## config.mk

```make
export PLATFORM = asap7
export DESIGN_NAME = wb_unit
export DESIGN_NICKNAME = d
export VERILOG_FILES = /design/src/rtl/globals_sv.sv /design/src/rtl/wb_fifo.sv /design/src/rtl/wb_unit.sv
export SDC_FILE = /design/constraint.sdc
export NUM_CORES = 1
export LEC_CHECK = 0
export BUFFER_PORTS_ARGS = -buffer_cell BUFx4_ASAP7_75t_R
export CORE_MARGIN = 1
export CORE_UTILIZATION = 56
export CORNER = BC
export CTS_BUF_LIST = BUFx8_ASAP7_75t_R
export CTS_CLUSTER_SIZE = 12
export DETAILED_ROUTE_END_ITERATION = 12
export PLACE_DENSITY = 0.8
export SLEW_MARGIN = 10
export SYNTH_ARGS = -nofsm -noshare
export SYNTH_HDL_FRONTEND = slang
export SYNTH_SLANG_ARGS = --single-unit
```

## constraint.sdc

```tcl
# times in ps, capacitances in fF
create_clock -name ck -period 350 [get_ports ck]
set_clock_uncertainty 5 [all_clocks]
set_input_delay 52.5 -clock ck [delete_from_list [all_inputs] [get_ports ck]]
set_output_delay 52.5 -clock ck [all_outputs]
set_load 1 [all_outputs]
```

## src/rtl/globals_sv.sv

```systemverilog
// Shared widths and the write-queue entry type for the write-back unit.
package globals_sv;

  localparam int unsigned N      = 4;
  localparam int unsigned W      = 8;
  localparam int unsigned CLOG2M = 4;
  localparam int unsigned CLOG2W = 3;

  localparam int unsigned DW = N * W;
  localparam int unsigned AW = CLOG2M + CLOG2W;

  // One bank write: bank (1 = odd), address, full word and {upper,lower} enables.
  typedef struct packed {
    logic          bank;
    logic [AW-1:0] addr;
    logic [DW-1:0] data;
    logic [1:0]    mask;
  } wb_entry_t;

  // Single-half write entry; data is expected to carry only the selected half.
  function automatic wb_entry_t half_entry(input logic          bank,
                                           input logic [AW-1:0] addr,
                                           input logic [DW-1:0] data,
                                           input logic          lower);
    wb_entry_t e;
    e.bank = bank;
    e.addr = addr;
    e.data = data;
    e.mask = lower ? 2'b01 : 2'b10;
    return e;
  endfunction

endpackage

```

## src/rtl/wb_fifo.sv

```systemverilog
// Write queue: up to two pushes per cycle (push0 older than push1), one pop.
// Ports: ck/rst clock and sync reset; push0_v/push0, push1_v/push1 entries in
// program order; pop removes head; head is the oldest entry; count is the
// occupancy; drop flags that at least one push did not fit this cycle.
module wb_fifo
  import globals_sv::*;
#(
  parameter int unsigned FD = 4
) (
  input  logic                   ck,
  input  logic                   rst,
  input  logic                   push0_v,
  input  wb_entry_t              push0,
  input  logic                   push1_v,
  input  wb_entry_t              push1,
  input  logic                   pop,
  output wb_entry_t              head,
  output logic [$clog2(FD):0]    count,
  output logic                   drop
);

  localparam int unsigned PW = $clog2(FD);
  localparam int unsigned CW = PW + 1;

  wb_entry_t     mem [FD];
  logic [PW-1:0] wp;
  logic [PW-1:0] rp;
  logic [CW-1:0] free;
  logic          acc0;
  logic          acc1;

  // Space freed by this cycle's pop is usable by this cycle's pushes.
  always_comb begin
    free = CW'(FD) - count + CW'(pop);
    acc0 = push0_v && (free >= CW'(1));
    acc1 = push1_v && (free >= CW'(2));
    drop = (push0_v && !acc0) || (push1_v && !acc1);
  end

  always_ff @(posedge ck) begin
    if (rst) begin
      wp    <= '0;
      rp    <= '0;
      count <= '0;
    end else begin
      wp    <= wp + PW'(acc0) + PW'(acc1);
      rp    <= rp + PW'(pop);
      count <= count + CW'(acc0) + CW'(acc1) - CW'(pop);
    end
  end

  // Storage needs no reset; pointers define validity.
  always_ff @(posedge ck) begin
    if (acc0) mem[wp] <= push0;
    if (acc1) mem[wp + PW'(1)] <= push1;
  end

  assign head = mem[rp];

endmodule

```

## src/rtl/wb_unit.sv

```systemverilog
// Write-back unit: merges half-word result beats into full-word bank writes
// and queues them for the even/odd memory banks.
// Ports: ck/rst clock and sync reset; i_wr/i_wrh/i_wrh_l_n/i_ev_odd_n beat
// control; i_even_addr/i_odd_addr/i_data beat payload; i_flush pushes any
// pending half; mem_rdy memory ready; o_{even,odd}_{we,addr,data,mask} bank
// write ports; o_idle nothing pending or queued; o_ovf sticky drop flag;
// o_wcount strobed-write counter.
module wb_unit #(
  parameter int unsigned N  = globals_sv::N,
  parameter int unsigned W  = globals_sv::W,
  parameter int unsigned AW = globals_sv::CLOG2M + globals_sv::CLOG2W,
  parameter int unsigned FD = 4
) (
  input  logic          ck,
  input  logic          rst,
  input  logic          i_wr,
  input  logic          i_wrh,
  input  logic          i_wrh_l_n,
  input  logic          i_ev_odd_n,
  input  logic [AW-1:0] i_even_addr,
  input  logic [AW-1:0] i_odd_addr,
  input  logic [N*W-1:0] i_data,
  input  logic          i_flush,
  input  logic          mem_rdy,
  output logic          o_even_we,
  output logic [AW-1:0] o_even_addr,
  output logic [N*W-1:0] o_even_data,
  output logic [1:0]    o_even_mask,
  output logic          o_odd_we,
  output logic [AW-1:0] o_odd_addr,
  output logic [N*W-1:0] o_odd_data,
  output logic [1:0]    o_odd_mask,
  output logic          o_idle,
  output logic          o_ovf,
  output logic [15:0]   o_wcount
);
  import globals_sv::*;

  localparam int unsigned DWD = N * W;
  localparam int unsigned HW  = DWD / 2;
  localparam logic [DWD-1:0] LO_MASK = {{HW{1'b0}}, {HW{1'b1}}};

  logic           pend_v, pend_bank, pend_lower;
  logic [AW-1:0]  pend_addr;
  logic [DWD-1:0] pend_data;
  logic           nxt_v, nxt_bank, nxt_lower;
  logic [AW-1:0]  nxt_addr;
  logic [DWD-1:0] nxt_data;

  logic [AW-1:0]  beat_addr;
  logic [DWD-1:0] half_data;
  wb_entry_t      p0, p1, head;
  logic           p0_v, p1_v, drop, we, empty;
  logic [$clog2(FD):0] count;

  // Beat decode: pending-half bookkeeping and up to two in-order pushes.
  always_comb begin
    nxt_v     = pend_v;
    nxt_bank  = pend_bank;
    nxt_lower = pend_lower;
    nxt_addr  = pend_addr;
    nxt_data  = pend_data;
    p0_v      = 1'b0;
    p1_v      = 1'b0;
    p0        = '0;
    p1        = '0;
    beat_addr = i_ev_odd_n ? i_odd_addr : i_even_addr;
    half_data = i_data & (i_wrh_l_n ? LO_MASK : ~LO_MASK);

    if (i_wr && !i_wrh) begin
      if (pend_v) begin
        p0_v = 1'b1;
        p0   = half_entry(pend_bank, pend_addr, pend_data, pend_lower);
        p1_v = 1'b1;
        p1   = '{bank: i_ev_odd_n, addr: beat_addr, data: i_data, mask: 2'b11};
      end else begin
        p0_v = 1'b1;
        p0   = '{bank: i_ev_odd_n, addr: beat_addr, data: i_data, mask: 2'b11};
      end
      nxt_v = 1'b0;
    end else if (i_wr) begin
      if (pend_v && (pend_bank == i_ev_odd_n) && (pend_addr == beat_addr) &&
          (pend_lower != i_wrh_l_n)) begin
        p0_v  = 1'b1;
        p0    = '{bank: i_ev_odd_n, addr: beat_addr, data: pend_data | half_data,
                  mask: 2'b11};
        nxt_v = 1'b0;
      end else begin
        if (pend_v) begin
          p0_v = 1'b1;
          p0   = half_entry(pend_bank, pend_addr, pend_data, pend_lower);
        end
        nxt_v     = 1'b1;
        nxt_bank  = i_ev_odd_n;
        nxt_lower = i_wrh_l_n;
        nxt_addr  = beat_addr;
        nxt_data  = half_data;
      end
    end

    // Flush sees the pending state left by this cycle's beat.
    if (i_flush && nxt_v) begin
      if (p0_v) begin
        p1_v = 1'b1;
        p1   = half_entry(nxt_bank, nxt_addr, nxt_data, nxt_lower);
      end else begin
        p0_v = 1'b1;
        p0   = half_entry(nxt_bank, nxt_addr, nxt_data, nxt_lower);
      end
      nxt_v = 1'b0;
    end
  end

  wb_fifo #(.FD(FD)) u_fifo (
    .ck      (ck),
    .rst     (rst),
    .push0_v (p0_v),
    .push0   (p0),
    .push1_v (p1_v),
    .push1   (p1),
    .pop     (we),
    .head    (head),
    .count   (count),
    .drop    (drop)
  );

  assign empty = (count == '0);
  assign we    = !empty && mem_rdy;

  // Head drives only its own bank; the other bank stays at zero.
  always_comb begin
    o_even_we   = 1'b0;
    o_even_addr = '0;
    o_even_data = '0;
    o_even_mask = '0;
    o_odd_we    = 1'b0;
    o_odd_addr  = '0;
    o_odd_data  = '0;
    o_odd_mask  = '0;
    if (!empty) begin
      if (head.bank) begin
        o_odd_we   = we;
        o_odd_addr = head.addr;
        o_odd_data = head.data;
        o_odd_mask = head.mask;
      end else begin
        o_even_we   = we;
        o_even_addr = head.addr;
        o_even_data = head.data;
        o_even_mask = head.mask;
      end
    end
  end

  assign o_idle = !pend_v && empty;

  always_ff @(posedge ck) begin
    if (rst) begin
      pend_v     <= 1'b0;
      pend_bank  <= 1'b0;
      pend_lower <= 1'b0;
      pend_addr  <= '0;
      pend_data  <= '0;
      o_ovf      <= 1'b0;
      o_wcount   <= '0;
    end else begin
      pend_v     <= nxt_v;
      pend_bank  <= nxt_bank;
      pend_lower <= nxt_lower;
      pend_addr  <= nxt_addr;
      pend_data  <= nxt_data;
      if (drop) o_ovf <= 1'b1;
      if (we)   o_wcount <= o_wcount + 16'd1;
    end
  end

endmodule

```

## asap7_excerpts/config.mk

```make
# Excerpt of asap7/config.mk
# A value set with ?= is a default, which the design's own settings replace.
export DONT_USE_CELLS          = *x1p*_ASAP7* *xp*_ASAP7*
export DONT_USE_CELLS          += SDF* ICG*
export IO_PLACER_H             ?= M4
export IO_PLACER_V             ?= M5
export MIN_ROUTING_LAYER       ?= M2
export MIN_CLK_ROUTING_LAYER   ?= M4
export MAX_ROUTING_LAYER       ?= M7
```

## asap7_excerpts/tech.lef

```lef
# Excerpt of asap7/lef/asap7_tech_1x_201209.lef
LAYER M2
  TYPE ROUTING ;
  DIRECTION HORIZONTAL ;
  WIDTH 0.018 ;
  PITCH 0.045 0.036 ;
END M2
LAYER M3
  TYPE ROUTING ;
  DIRECTION VERTICAL ;
  PITCH 0.036 ;
  WIDTH 0.018 ;
END M3
LAYER M4
  TYPE ROUTING ;
  DIRECTION HORIZONTAL ;
  PITCH 0.048 ;
  WIDTH 0.024 ;
END M4
LAYER M5
  TYPE ROUTING ;
  DIRECTION VERTICAL ;
  PITCH 0.048 ;
  WIDTH 0.024 ;
END M5
LAYER M6
  TYPE ROUTING ;
  DIRECTION HORIZONTAL ;
  PITCH 0.064 ;
  WIDTH 0.032 ;
END M6
LAYER M7
  TYPE ROUTING ;
  DIRECTION VERTICAL ;
  PITCH 0.064 ;
  WIDTH 0.032 ;
  TYPE ROUTING ;
  DIRECTION VERTICAL ;
END M7
# Excerpt of asap7/lef/asap7sc7p5t_28_R_1x_220121a.lef
SITE asap7sc7p5t
  CLASS CORE ;
  SIZE 0.054 BY 0.270 ;
END asap7sc7p5t
```

## asap7_excerpts/setRC.tcl

```tcl
# Excerpt of asap7/setRC.tcl
# Resistance in kohm and capacitance in fF, per um of wire. Final timing uses extracted values instead.
set_layer_rc -layer M2 -resistance 4.62311E-02 -capacitance 1.84542E-01
set_layer_rc -layer M3 -resistance 3.63251E-02 -capacitance 1.53955E-01
set_layer_rc -layer M4 -resistance 2.03083E-02 -capacitance 1.89434E-01
set_layer_rc -layer M5 -resistance 1.93005E-02 -capacitance 1.71593E-01
set_layer_rc -layer M6 -resistance 1.18619E-02 -capacitance 1.76146E-01
set_layer_rc -layer M7 -resistance 1.25311E-02 -capacitance 1.47030E-01
set_wire_rc -signal -resistance 3.23151E-02 -capacitance 1.73323E-01
set_wire_rc -clock -resistance 5.13971E-02 -capacitance 1.44549E-01
```

## asap7_excerpts/cells.lib

```liberty
/* Excerpt of the cell library that the flow read, with its values unchanged. Cells: for some kinds
   of gate, the type with the most instances after synthesis of the first run. It also covers part
   of the worst setup path after synthesis of the first run. Some of that path's arcs have their
   delay table, with only the index points near the path's slews and loads. Where several tables fit
   an arc's edges, the slowest sets its delay; tables that set no delay on this path are left out.
   All files have the units and conditions of the first. Other cells, attributes and tables are
   omitted. */
/* asap7/lib/NLDM/asap7sc7p5t_AO_RVT_FF_nldm_211120.lib.gz */
library (asap7sc7p5t_AO_RVT_FF_nldm_211120) {
  delay_model : table_lookup;
  capacitive_load_unit (1,ff);
  leakage_power_unit : "1pW";
  time_unit : "1ps";
  voltage_unit : "1V";
  input_threshold_pct_fall : 50;
  input_threshold_pct_rise : 50;
  nom_temperature : 0;
  nom_voltage : 0.77;
  output_threshold_pct_fall : 50;
  output_threshold_pct_rise : 50;
  slew_lower_threshold_pct_fall : 10;
  slew_lower_threshold_pct_rise : 10;
  slew_upper_threshold_pct_fall : 90;
  slew_upper_threshold_pct_rise : 90;
  operating_conditions (PVT_0P77V_0C) {
    process : 1;
    temperature : 0;
    voltage : 0.77;
  }
  lu_table_template (delay_template_7x7_x1) {
    variable_1 : input_net_transition;
    variable_2 : total_output_net_capacitance;
  }
  cell (AO21x1_ASAP7_75t_R) {
    area : 0.08748;
    leakage_power () {
      value : 82.0151;
    }
    pin (Y) {
      direction : output;
      function : "(A1 * A2) + (B)";
      timing () {
        related_pin : "A1";
        timing_sense : positive_unate;
        timing_type : combinational;
        cell_rise (delay_template_7x7_x1) {
          index_1 ("20, 40");
          index_2 ("2.88, 5.76");
          values ( \
            "21.0517, 28.7675", \
            "23.1403, 30.9362" \
          );
        }
      }
    }
    pin (A1) {
      direction : input;
      capacitance : 0.620008;
      rise_capacitance : 0.620008;
      fall_capacitance : 0.611597;
    }
    pin (A2) {
      direction : input;
      capacitance : 0.634173;
      rise_capacitance : 0.634173;
      fall_capacitance : 0.634001;
    }
    pin (B) {
      direction : input;
      capacitance : 0.634463;
      rise_capacitance : 0.626818;
      fall_capacitance : 0.634463;
    }
  }
}
/* asap7/lib/NLDM/asap7sc7p5t_INVBUF_RVT_FF_nldm_220122.lib.gz */
library (asap7sc7p5t_INVBUF_RVT_FF_nldm_211120) {
  lu_table_template (delay_template_7x7_x1) {
    variable_1 : input_net_transition;
    variable_2 : total_output_net_capacitance;
  }
  cell (BUFx2_ASAP7_75t_R) {
    area : 0.0729;
    leakage_power () {
      value : 86.9786;
    }
    pin (Y) {
      direction : output;
      function : "A";
      timing () {
        related_pin : "A";
        timing_sense : positive_unate;
        timing_type : combinational;
        cell_rise (delay_template_7x7_x1) {
          index_1 ("10, 20, 40");
          index_2 ("5.76, 11.52, 23.04");
          values ( \
            "20.7855, 28.5441, 43.7948", \
            "23.4934, 31.2509, 46.5124", \
            "27.2907, 35.1222, 50.3904" \
          );
        }
      }
    }
    pin (A) {
      direction : input;
      capacitance : 0.577042;
      rise_capacitance : 0.577042;
      fall_capacitance : 0.576706;
    }
  }
  cell (INVx1_ASAP7_75t_R) {
    area : 0.04374;
    leakage_power () {
      value : 32.6162;
    }
    pin (Y) {
      direction : output;
      function : "!A";
    }
    pin (A) {
      direction : input;
      capacitance : 0.683716;
      rise_capacitance : 0.683678;
      fall_capacitance : 0.683716;
    }
  }
}
/* asap7/lib/NLDM/asap7sc7p5t_SIMPLE_RVT_FF_nldm_211120.lib.gz */
library (asap7sc7p5t_SIMPLE_RVT_FF_nldm_250407) {
  lu_table_template (delay_template_7x7) {
    variable_1 : input_net_transition;
    variable_2 : total_output_net_capacitance;
  }
  cell (FAx1_ASAP7_75t_R) {
    area : 0.20412;
    pin (CON) {
      direction : output;
      function : "(!A * !B) + (!A * !CI) + (!B * !CI)";
      timing () {
        related_pin : "B";
        timing_sense : negative_unate;
        timing_type : combinational;
        when : "(A * !CI)";
        cell_fall (delay_template_7x7) {
          index_1 ("10, 20, 40");
          index_2 ("0.72, 1.44");
          values ( \
            "13.5649, 16.6264", \
            "16.4631, 19.5495", \
            "20.6092, 24.6017" \
          );
        }
      }
    }
    pin (SN) {
      direction : output;
      function : "(A * B * !CI) + (A * !B * CI) + (!A * B * CI) + (!A * !B * !CI)";
    }
    pin (A) {
      direction : input;
      capacitance : 2.04328;
      rise_capacitance : 2.04328;
      fall_capacitance : 2.0414;
    }
    pin (B) {
      direction : input;
      capacitance : 2.24198;
      rise_capacitance : 2.23871;
      fall_capacitance : 2.24198;
    }
    pin (CI) {
      direction : input;
      capacitance : 1.65129;
      rise_capacitance : 1.64904;
      fall_capacitance : 1.65129;
    }
  }
  cell (XNOR2x2_ASAP7_75t_R) {
    area : 0.16038;
    pin (Y) {
      direction : output;
      function : "(A * B) + (!A * !B)";
      timing () {
        related_pin : "B";
        timing_sense : non_unate;
        timing_type : combinational;
        cell_rise (delay_template_7x7) {
          index_1 ("20, 40");
          index_2 ("1.44, 2.88");
          values ( \
            "24.3823, 26.647", \
            "27.984, 30.251" \
          );
        }
      }
    }
    pin (A) {
      direction : input;
      capacitance : 1.08224;
      rise_capacitance : 1.07583;
      fall_capacitance : 1.08224;
    }
    pin (B) {
      direction : input;
      capacitance : 1.01434;
      rise_capacitance : 1.01434;
      fall_capacitance : 0.918217;
    }
  }
}
/* asap7/lib/NLDM/asap7sc7p5t_SEQ_RVT_FF_nldm_220123.lib */
library (asap7sc7p5t_SEQ_RVT_FF_nldm_220123) {
  cell (DFFHQNx1_ASAP7_75t_R) {
    area : 0.2916;
    leakage_power () {
      value : 150.698;
    }
    pin (QN) {
      direction : output;
      function : "IQN";
    }
    pin (CLK) {
      direction : input;
      capacitance : 0.52201;
      rise_capacitance : 0.517449;
      fall_capacitance : 0.52201;
    }
    pin (D) {
      direction : input;
      capacitance : 0.62135;
      rise_capacitance : 0.62135;
      fall_capacitance : 0.619256;
    }
    ff (IQN,IQNN) {
      clocked_on : "CLK";
      next_state : "!D";
    }
  }
}
```

---- Cells and area after synthesis of the first run, for the excerpt's cell types ----
instances and area
  cell type                      number  area (sq um)
  DFFHQNx1                       234     68.234
  AO21x1                         195     17.059
  INVx1                          166     7.261
  BUFx2                          149     10.862
  XNOR2x2                        23      3.689
  FAx1                           3       0.612
  types not in the excerpt (37)  1094    118.987
  all cells                      1864    226.704

---- Worst setup path after synthesis of the first run, arc by arc ----
OpenSTA, ideal clock, no wires.
start of the path
  kind .................................... in2reg
  input arrival ........................... 52.5 ps
arc by arc
  cell type  pins      transitions   input transition (ps)  fanout  load capacitance (fF)  arc delay (ps)
  INVx2      A -> Y    rise -> fall  0.0                    6       7.14                   9.6
  BUFx4f     A -> Y    fall -> fall  18.0                   10      7.84                   20.5
  AOI21x1    A1 -> Y   fall -> rise  13.3                   3       2.89                   14.7
  XNOR2x2    B -> Y    rise -> rise  22.1                   2       1.29                   24.5
  AND4x1     A -> Y    rise -> rise  8.9                    4       2.93                   27.8
  AO21x2     A2 -> Y   rise -> rise  23.3                   4       3.52                   23.3
  BUFx4f     A -> Y    rise -> rise  14.8                   10      7.40                   18.6
  BUFx2      A -> Y    rise -> rise  14.3                   10      6.19                   22.5
  AO21x1     A1 -> Y   rise -> rise  21.3                   2       4.48                   25.5
  FAx1       B -> CON  rise -> fall  29.5                   1       0.58                   17.7
  BUFx2      A -> Y    fall -> fall  22.8                   5       4.42                   23.1
  NAND2x1    B -> Y    fall -> rise  14.4                   6       3.46                   16.9
  BUFx2      A -> Y    rise -> rise  28.0                   10      6.34                   25.8
  BUFx2      A -> Y    rise -> rise  22.0                   10      13.35                  34.1
  AOI22x1    A2 -> Y   rise -> fall  42.4                   1       0.62                   11.3
end of the path
  arrival ................................. 368.5 ps
  data required time ...................... 332.8 ps
  slack ................................... -35.7 ps

==> results of run 1 <==
## area by class of cell
| cell class | instances | area (um2) | area share |
|---|---|---|---|
| flip-flops and latches | 234 | 68.3 | 0.270 |
| clock buffers | 37 | 6.47 | 0.0256 |
| repair buffers | 254 | 26.8 | 0.106 |
| clock inverters | 15 | 0.729 | 0.00289 |
| well taps | 148 | 4.32 | 0.0171 |
| inverters | 167 | 7.32 | 0.0290 |
| multi-input cells | 1292 | 139 | 0.549 |
## power by group through the flow
| stage | Clock (mW) | Sequential, mW | Combinational (mW) |
|---|---|---|---|
| global route | 0.898 | 1.98 | 2.41 |
| global placement | 0 | 1.99 | 2.22 |
| finish | 0.867 | 1.96 | 2.31 |
| floorplan | 0 | 1.96 | 1.79 |
| CTS | 0.864 | 1.96 | 2.26 |
| detailed placement | 0 | 2.00 | 2.24 |
## layer usage
layer | up-vias | GRT usage
M7 | - | 0
M6 | 0 | 0
M5 | 4 | 0.0222
M4 | 204 | 0.0384
M3 | 1520 | 0.288
M2 | 9907 | 0.336
M1 | 6874 | -
## cells in the final DEF (no fill, tap or decap), types with 5 or more instances in the layout
cell type,instances
DFFHQNx1,233
OA21x2,138
AO21x1,194
AOI211x1,6
OR3x1,143
AND2x2,81
OA211x2,127
OR2x2,29
AND4x1,5
OA22x2,32
OR4x1,6
INVx1,176
BUFx3,60
BUFx4,156
INVx2,6
AO22x1,9
AOI22x1,95
OAI21x1,6
NAND2x1,92
BUFx8,37
AND2x4,12
NOR2x1,104
OA222x2,24
AND3x1,68
BUFx6f,34
AOI21x1,20
OAI22x1,39
XNOR2x2,23
AOI221x1,16
## worst max-delay path, cell delays in order (launching register included)
cell and delay (ps):
DFFHQNx3 57, BUFx3 19, BUFx3 13, BUFx10 19, NAND2x1 17, OA211x2 22
AO21x1 17, AND3x1 20, BUFx4 18
## logic make-up after synthesis
| kind of cell | synth area share |
|---|---|
| simple gates | 0.212 |
| buf+inv | 0.0909 |
| fa+ha+maj | 0.00270 |
| compound gates | 0.374 |
| flops | 0.301 |
| xor+xnor | 0.0192 |
## flip-flops by register name, summed over array words and instances (netlist names)
| name | count |
|---|---|
| o_ovf | 1 |
| o_wcount | 16 |
| pend_addr | 7 |
| pend_bank | 1 |
| pend_data | 32 |
| pend_lower | 1 |
| pend_v | 1 |
| u_fifo.count | 3 |
| u_fifo.mem | 168 |
| u_fifo.rp | 2 |
| u_fifo.wp | 2 |
## timing repair
item                                    4_1_cts  5_1_grt
cloned                                        0        1
setup buffers                                 4        1
pin swaps                                     0       12
endpoints found under the setup margin       65       54
gates resized for setup                       0       21
## worst max-delay path by stage
stage | from | to | slack [ps] | depth (start not counted)
floorplan | i_ev_odd_n | u_fifo.mem[1][14]$_DFFE_PP_ | -0.3 | 15
finish | u_fifo.rp[1]$_SDFF_PP0_ | o_odd_data[13] | -0.9 | 8
global placement | i_ev_odd_n | u_fifo.count[2]$_SDFF_PP0_ | -2 | 13
detailed placement | i_ev_odd_n | u_fifo.count[2]$_SDFF_PP0_ | -4 | 13
CTS | u_fifo.rp[0]$_SDFF_PP0_ | o_even_data[17] | 2 | 6
global route | u_fifo.rp[1]$_SDFF_PP0_ | o_odd_data[19] | -0.7 | 6
==> metrics.csv, run 1 <==
metric,value,unit
wl_m2,2010,um
place_ws,-4.43,ps
synth-main-ff-cell,DFFHQNx1,
vias,18500,
final_core_util,0.629,
combPwrFrac,0.449,
pwr-share-clk,0.169,
via_per_inst,8.62,
die_h,22.1,um
cts_buffers,28,
crit_fanout,49,
avgSynthCellArea,0.122,um2
setup_viol,1,
layout-drive-gt1-share,0.390,
hold_start,i_data[6],
drt-pass1-iter-count,4,
grt_max_degree,68,
cts_max_level,1,
finalNetCount,2034,
rrSetupSlack,38,ps
hold_buffers,0,
power_switching,1.69,mW
seqPwrFrac,0.382,
power_density,20400,mW/mm2
setup.worst_path.start_class,register,
finalSetupTns,-0.939,ps
holdPathStages,3,
min_period,351,ps
violations,negative setup slack,
start_util,0.565,
intPower,3.44,mW
setup_ws,-0.939,ps
syn-num-nets,1921,
crit_required,293,ps
min_to,u_fifo.mem[1][8]$_DFFE_PP_,
synth.top_cell.area_share,0.301,
synth.largest_area_cell,DFFHQNx1,
fmax,2.85,GHz
status,"finished, violations left",
reg2reg_to,u_fifo.mem[2][25]$_DFFE_PP_,
p_leak,170,nW
grt_usage,0.141,
syn_inst,1864,
wl,5860,um
p_sw_frac,0.330,
wl_m4,906,um
place_area,244,um2
cts-root-buf,BUFx8,
synth.area.top_cells,"DFFHQNx1, AO21x1, OA211x2, OA21x2, AOI22x1",
netlist_area,227,um2
rr_worst_depth,6,
dr_wl_m3,2800,um
drc,0,
synth.most_common_cell,DFFHQNx1,
cts.sinks,234,
dp_cells,2089,
yosysWarningCount,1,
io_pins,156,
final_cell_area,252,um2
synth_commonest_cells,"DFFHQNx1, AO21x1, INVx1",
dp_hpwl,3980,um
totalPowerFinal,5.14,mW
tightestPinTransition,174,ps
crit_type,register to primary output,
die_x,22.1,um
hp-class,input port to register,
drtIter0Drc,473,
gp_congestion,0.593,
row_count,74,
overflow,0,
drv_cap,0,
hold_viol,0,
fin_crit_sh,1.00,
die-area,489,um2
clk_latency,65,ps
ys_ff_latch,234,
clkTransAtPathRegs,12,ps
grt_pass1_vias,16600,
avgRoutedWirePerCell,2.73,um
r2r-start,pend_v$_SDFF_PP0_,
clk_path_buf_depth,3,
postSynth.asyncResetShare,0,
nFillCells,2097,
fin_cells,2147,
syn_to_final_growth,11.4,%
cp.arrival,293,ps
ir_worst_vdd,5.25,mV
diodes,0,
worstSetupEndpointType,primary output,
yosysSeqAreaShare,0.301,
drv_slew,0,
grt_pass1_wl,8880,um
max-slew-margin-rel,0.457,
ant_nets,0,
ys_types,43,
coreArea,401,um2
top_layer,M6,
cts_tree,done,
whs,15.2,ps
place.port_buffers,155,
(Power assumes the default switching activity.)
==> run 2: changes to the inputs <==
Settings changed: CORE_UTILIZATION 56 to 50, PLACE_DENSITY 0.8 to 0.73.
==> run 2 against run 1 <==
- the run now ends clean
- final area rose by 0.57%
- first-iteration DRC count is 10% lower
- clock power increased by 4.3%
- die area rose by 11%
- sequential power barely moved
- routed wire length is 3.9% higher
- core utilization down 6.1 points
- combinational power rose by 2%
==> metrics.csv, run 2 (synthesized netlist as in run 1, its figures left out) <==
metric,value,unit,change
final_cell_area,254,um2,+0.57%
drc,0,,unchanged
min_period,346,ps,-5.19 ps
fmax,2.89,GHz,+1.5%
hold_viol,0,,unchanged
place_area,245,um2,+0.37%
seqPwrFrac,0.377,,-0.005
final_core_util,0.568,,-0.0609
final_common_cell,DFFHQNx1,,
place_ws,-7.02,ps,-2.60 ps
cp.arrival,288,ps,-5 ps
drv_cap,0,,unchanged
drv_slew,0,,unchanged
grt_max_degree,71,,+4.4%
dp_cells,2100,,+0.53%
clk_latency,65,ps,about the same
cts-root-buf,BUFx8,,
clk_path_buf_depth,3,,unchanged
cts_max_level,1,,unchanged
power_switching,1.72,mW,+1.3%
clkTransAtPathRegs,12,ps,about the same
syn_to_final_growth,12.0,%,
die-area,543,um2,+11%
wl,6090,um,+3.9%
setup_ws,4.25,ps,+5.19 ps
die_h,23.3,um,+5.3%
grt_pass1_wl,9090,um,+2.4%
io_pins,156,,unchanged
fin_crit_sh,0.988,,-0.0148
place.port_buffers,155,,unchanged
status,"complete, no violations",,
power_density,20600,mW/mm2,+1.0%
setup.worst_path.start_class,register,,
combPwrFrac,0.450,,about the same
fin_cells,2156,,+0.42%
rsz0062_at_grt,no,,
setup_viol,0,,-1
drt-pass1-iter-count,4,,unchanged
ant_nets,0,,unchanged
intPower,3.50,mW,+1.7%
reg_top3,"u_fifo.mem (168), pend_data (32), o_wcount (16)",,
drtIter0Drc,425,,-10%
coreArea,447,um2,+11%
hp-class,input port to register,,
finalSetupTns,0,ps,+0.939 ps
cts_buffers,29,,+3.6%
cts_tree,done,,
worstSetupEndpointType,primary output,,
grt_usage,0.131,,-0.00980
p_sw_frac,0.329,,-0.000862
tightestPinTransition,133,ps,-40.3 ps
via_per_inst,8.59,,-0.31%
crit_fanout,21,,-57%
finalNetCount,2039,,+0.25%
gp_congestion,0.596,,+0.46%
avgRoutedWirePerCell,2.82,um,+3.5%
start_util,0.507,,-0.0576
max-slew-margin-rel,0.583,,+0.126
grt_pass1_vias,16600,,-0.47%
diodes,0,,unchanged
crit_required,293,ps,about the same
row_count,78,,+5.4%
whs,14.7,ps,-0.466 ps
crit_type,register to primary output,,
layout-drive-gt1-share,0.393,,+0.00281
totalPowerFinal,5.22,mW,+1.6%
vias,18500,,+0.11%
top_register,u_fifo.mem,,
overflow,0,,unchanged
pwr-share-clk,0.173,,+0.004
ir_worst_vdd,8.22,mV,+57%
dp_hpwl,4170,um,+4.9%
largest_register_ffs,168,,unchanged
p_leak,172,nW,+1.3%
cts.sinks,234,,unchanged
layout_common_cells,"DFFHQNx1, AO21x1, INVx1, BUFx4, OR3x1",,
die_x,23.3,um,+5.3%
## run 2: final cells by class
class | instances | area (um2)
clock buffers | 40 | 7.00
clock inverters | 9 | 0.467
fillers | 2323 | 193
inverters | 167 | 7.32
multi-input cells | 1292 | 139
flip-flops and latches | 234 | 68.3
well taps | 156 | 4.55
repair buffers | 258 | 27.7
## run 2: critical path: stages (launching register included)
cell and delay [ps]:
DFFHQNx3 55, BUFx3 19, NAND2x1 8, OA211x2 20, AO21x2 17, NOR2x2 13, BUFx10 20, AND2x2 29
BUFx4 18
## run 2: path summary, 6_finish.rpt
path	depth (start not counted)	start	to	slack [ps]
setup reg to reg	12	u_fifo.count[0]$_SDFF_PP0_	u_fifo.mem[3][24]$_DFFE_PP_	21
setup / recovery	8	u_fifo.rp[1]$_SDFF_PP0_	o_even_data[8]	4
hold / removal	3	i_data[3]	u_fifo.mem[1][5]$_DFFE_PP_	15
hold reg to reg	1	u_fifo.mem[3][26]$_DFFE_PP_	u_fifo.mem[3][26]$_DFFE_PP_	30
## run 2: timing repair
action / CTS / global route
pin swaps: 0 / 11
hold buffers: 0 / 0
setup buffers: 2 / 3
cloned: 0 / 2
endpoints found under the setup margin: 31 / 30
gates resized for setup: 3 / 19
endpoints found under the hold margin: 0 / 0
## run 2: power groups by stage
stage                     combinational [mW]  sequential [mW]  clock [mW]
after floorplan                         1.79             1.96           0
after CTS                               2.29             1.96       0.902
final                                   2.35             1.97       0.904
after detailed placement                2.28             2.00           0
after global routing                    2.45             1.98       0.938
after global placement                  2.26             1.99           0
## run 2: metal layers
metal	wire (um)	vias to the layer above	part of all wire	global-route usage
M2	2200	10100	0.36	0.317
M5	133	2	0.022	0.0198
M3	2870	1424	0.47	0.261
M6	3	0	0.00049	0
M7	0	-	0	0
M1	-	6881	-	-
M4	884	149	0.15	0.0400
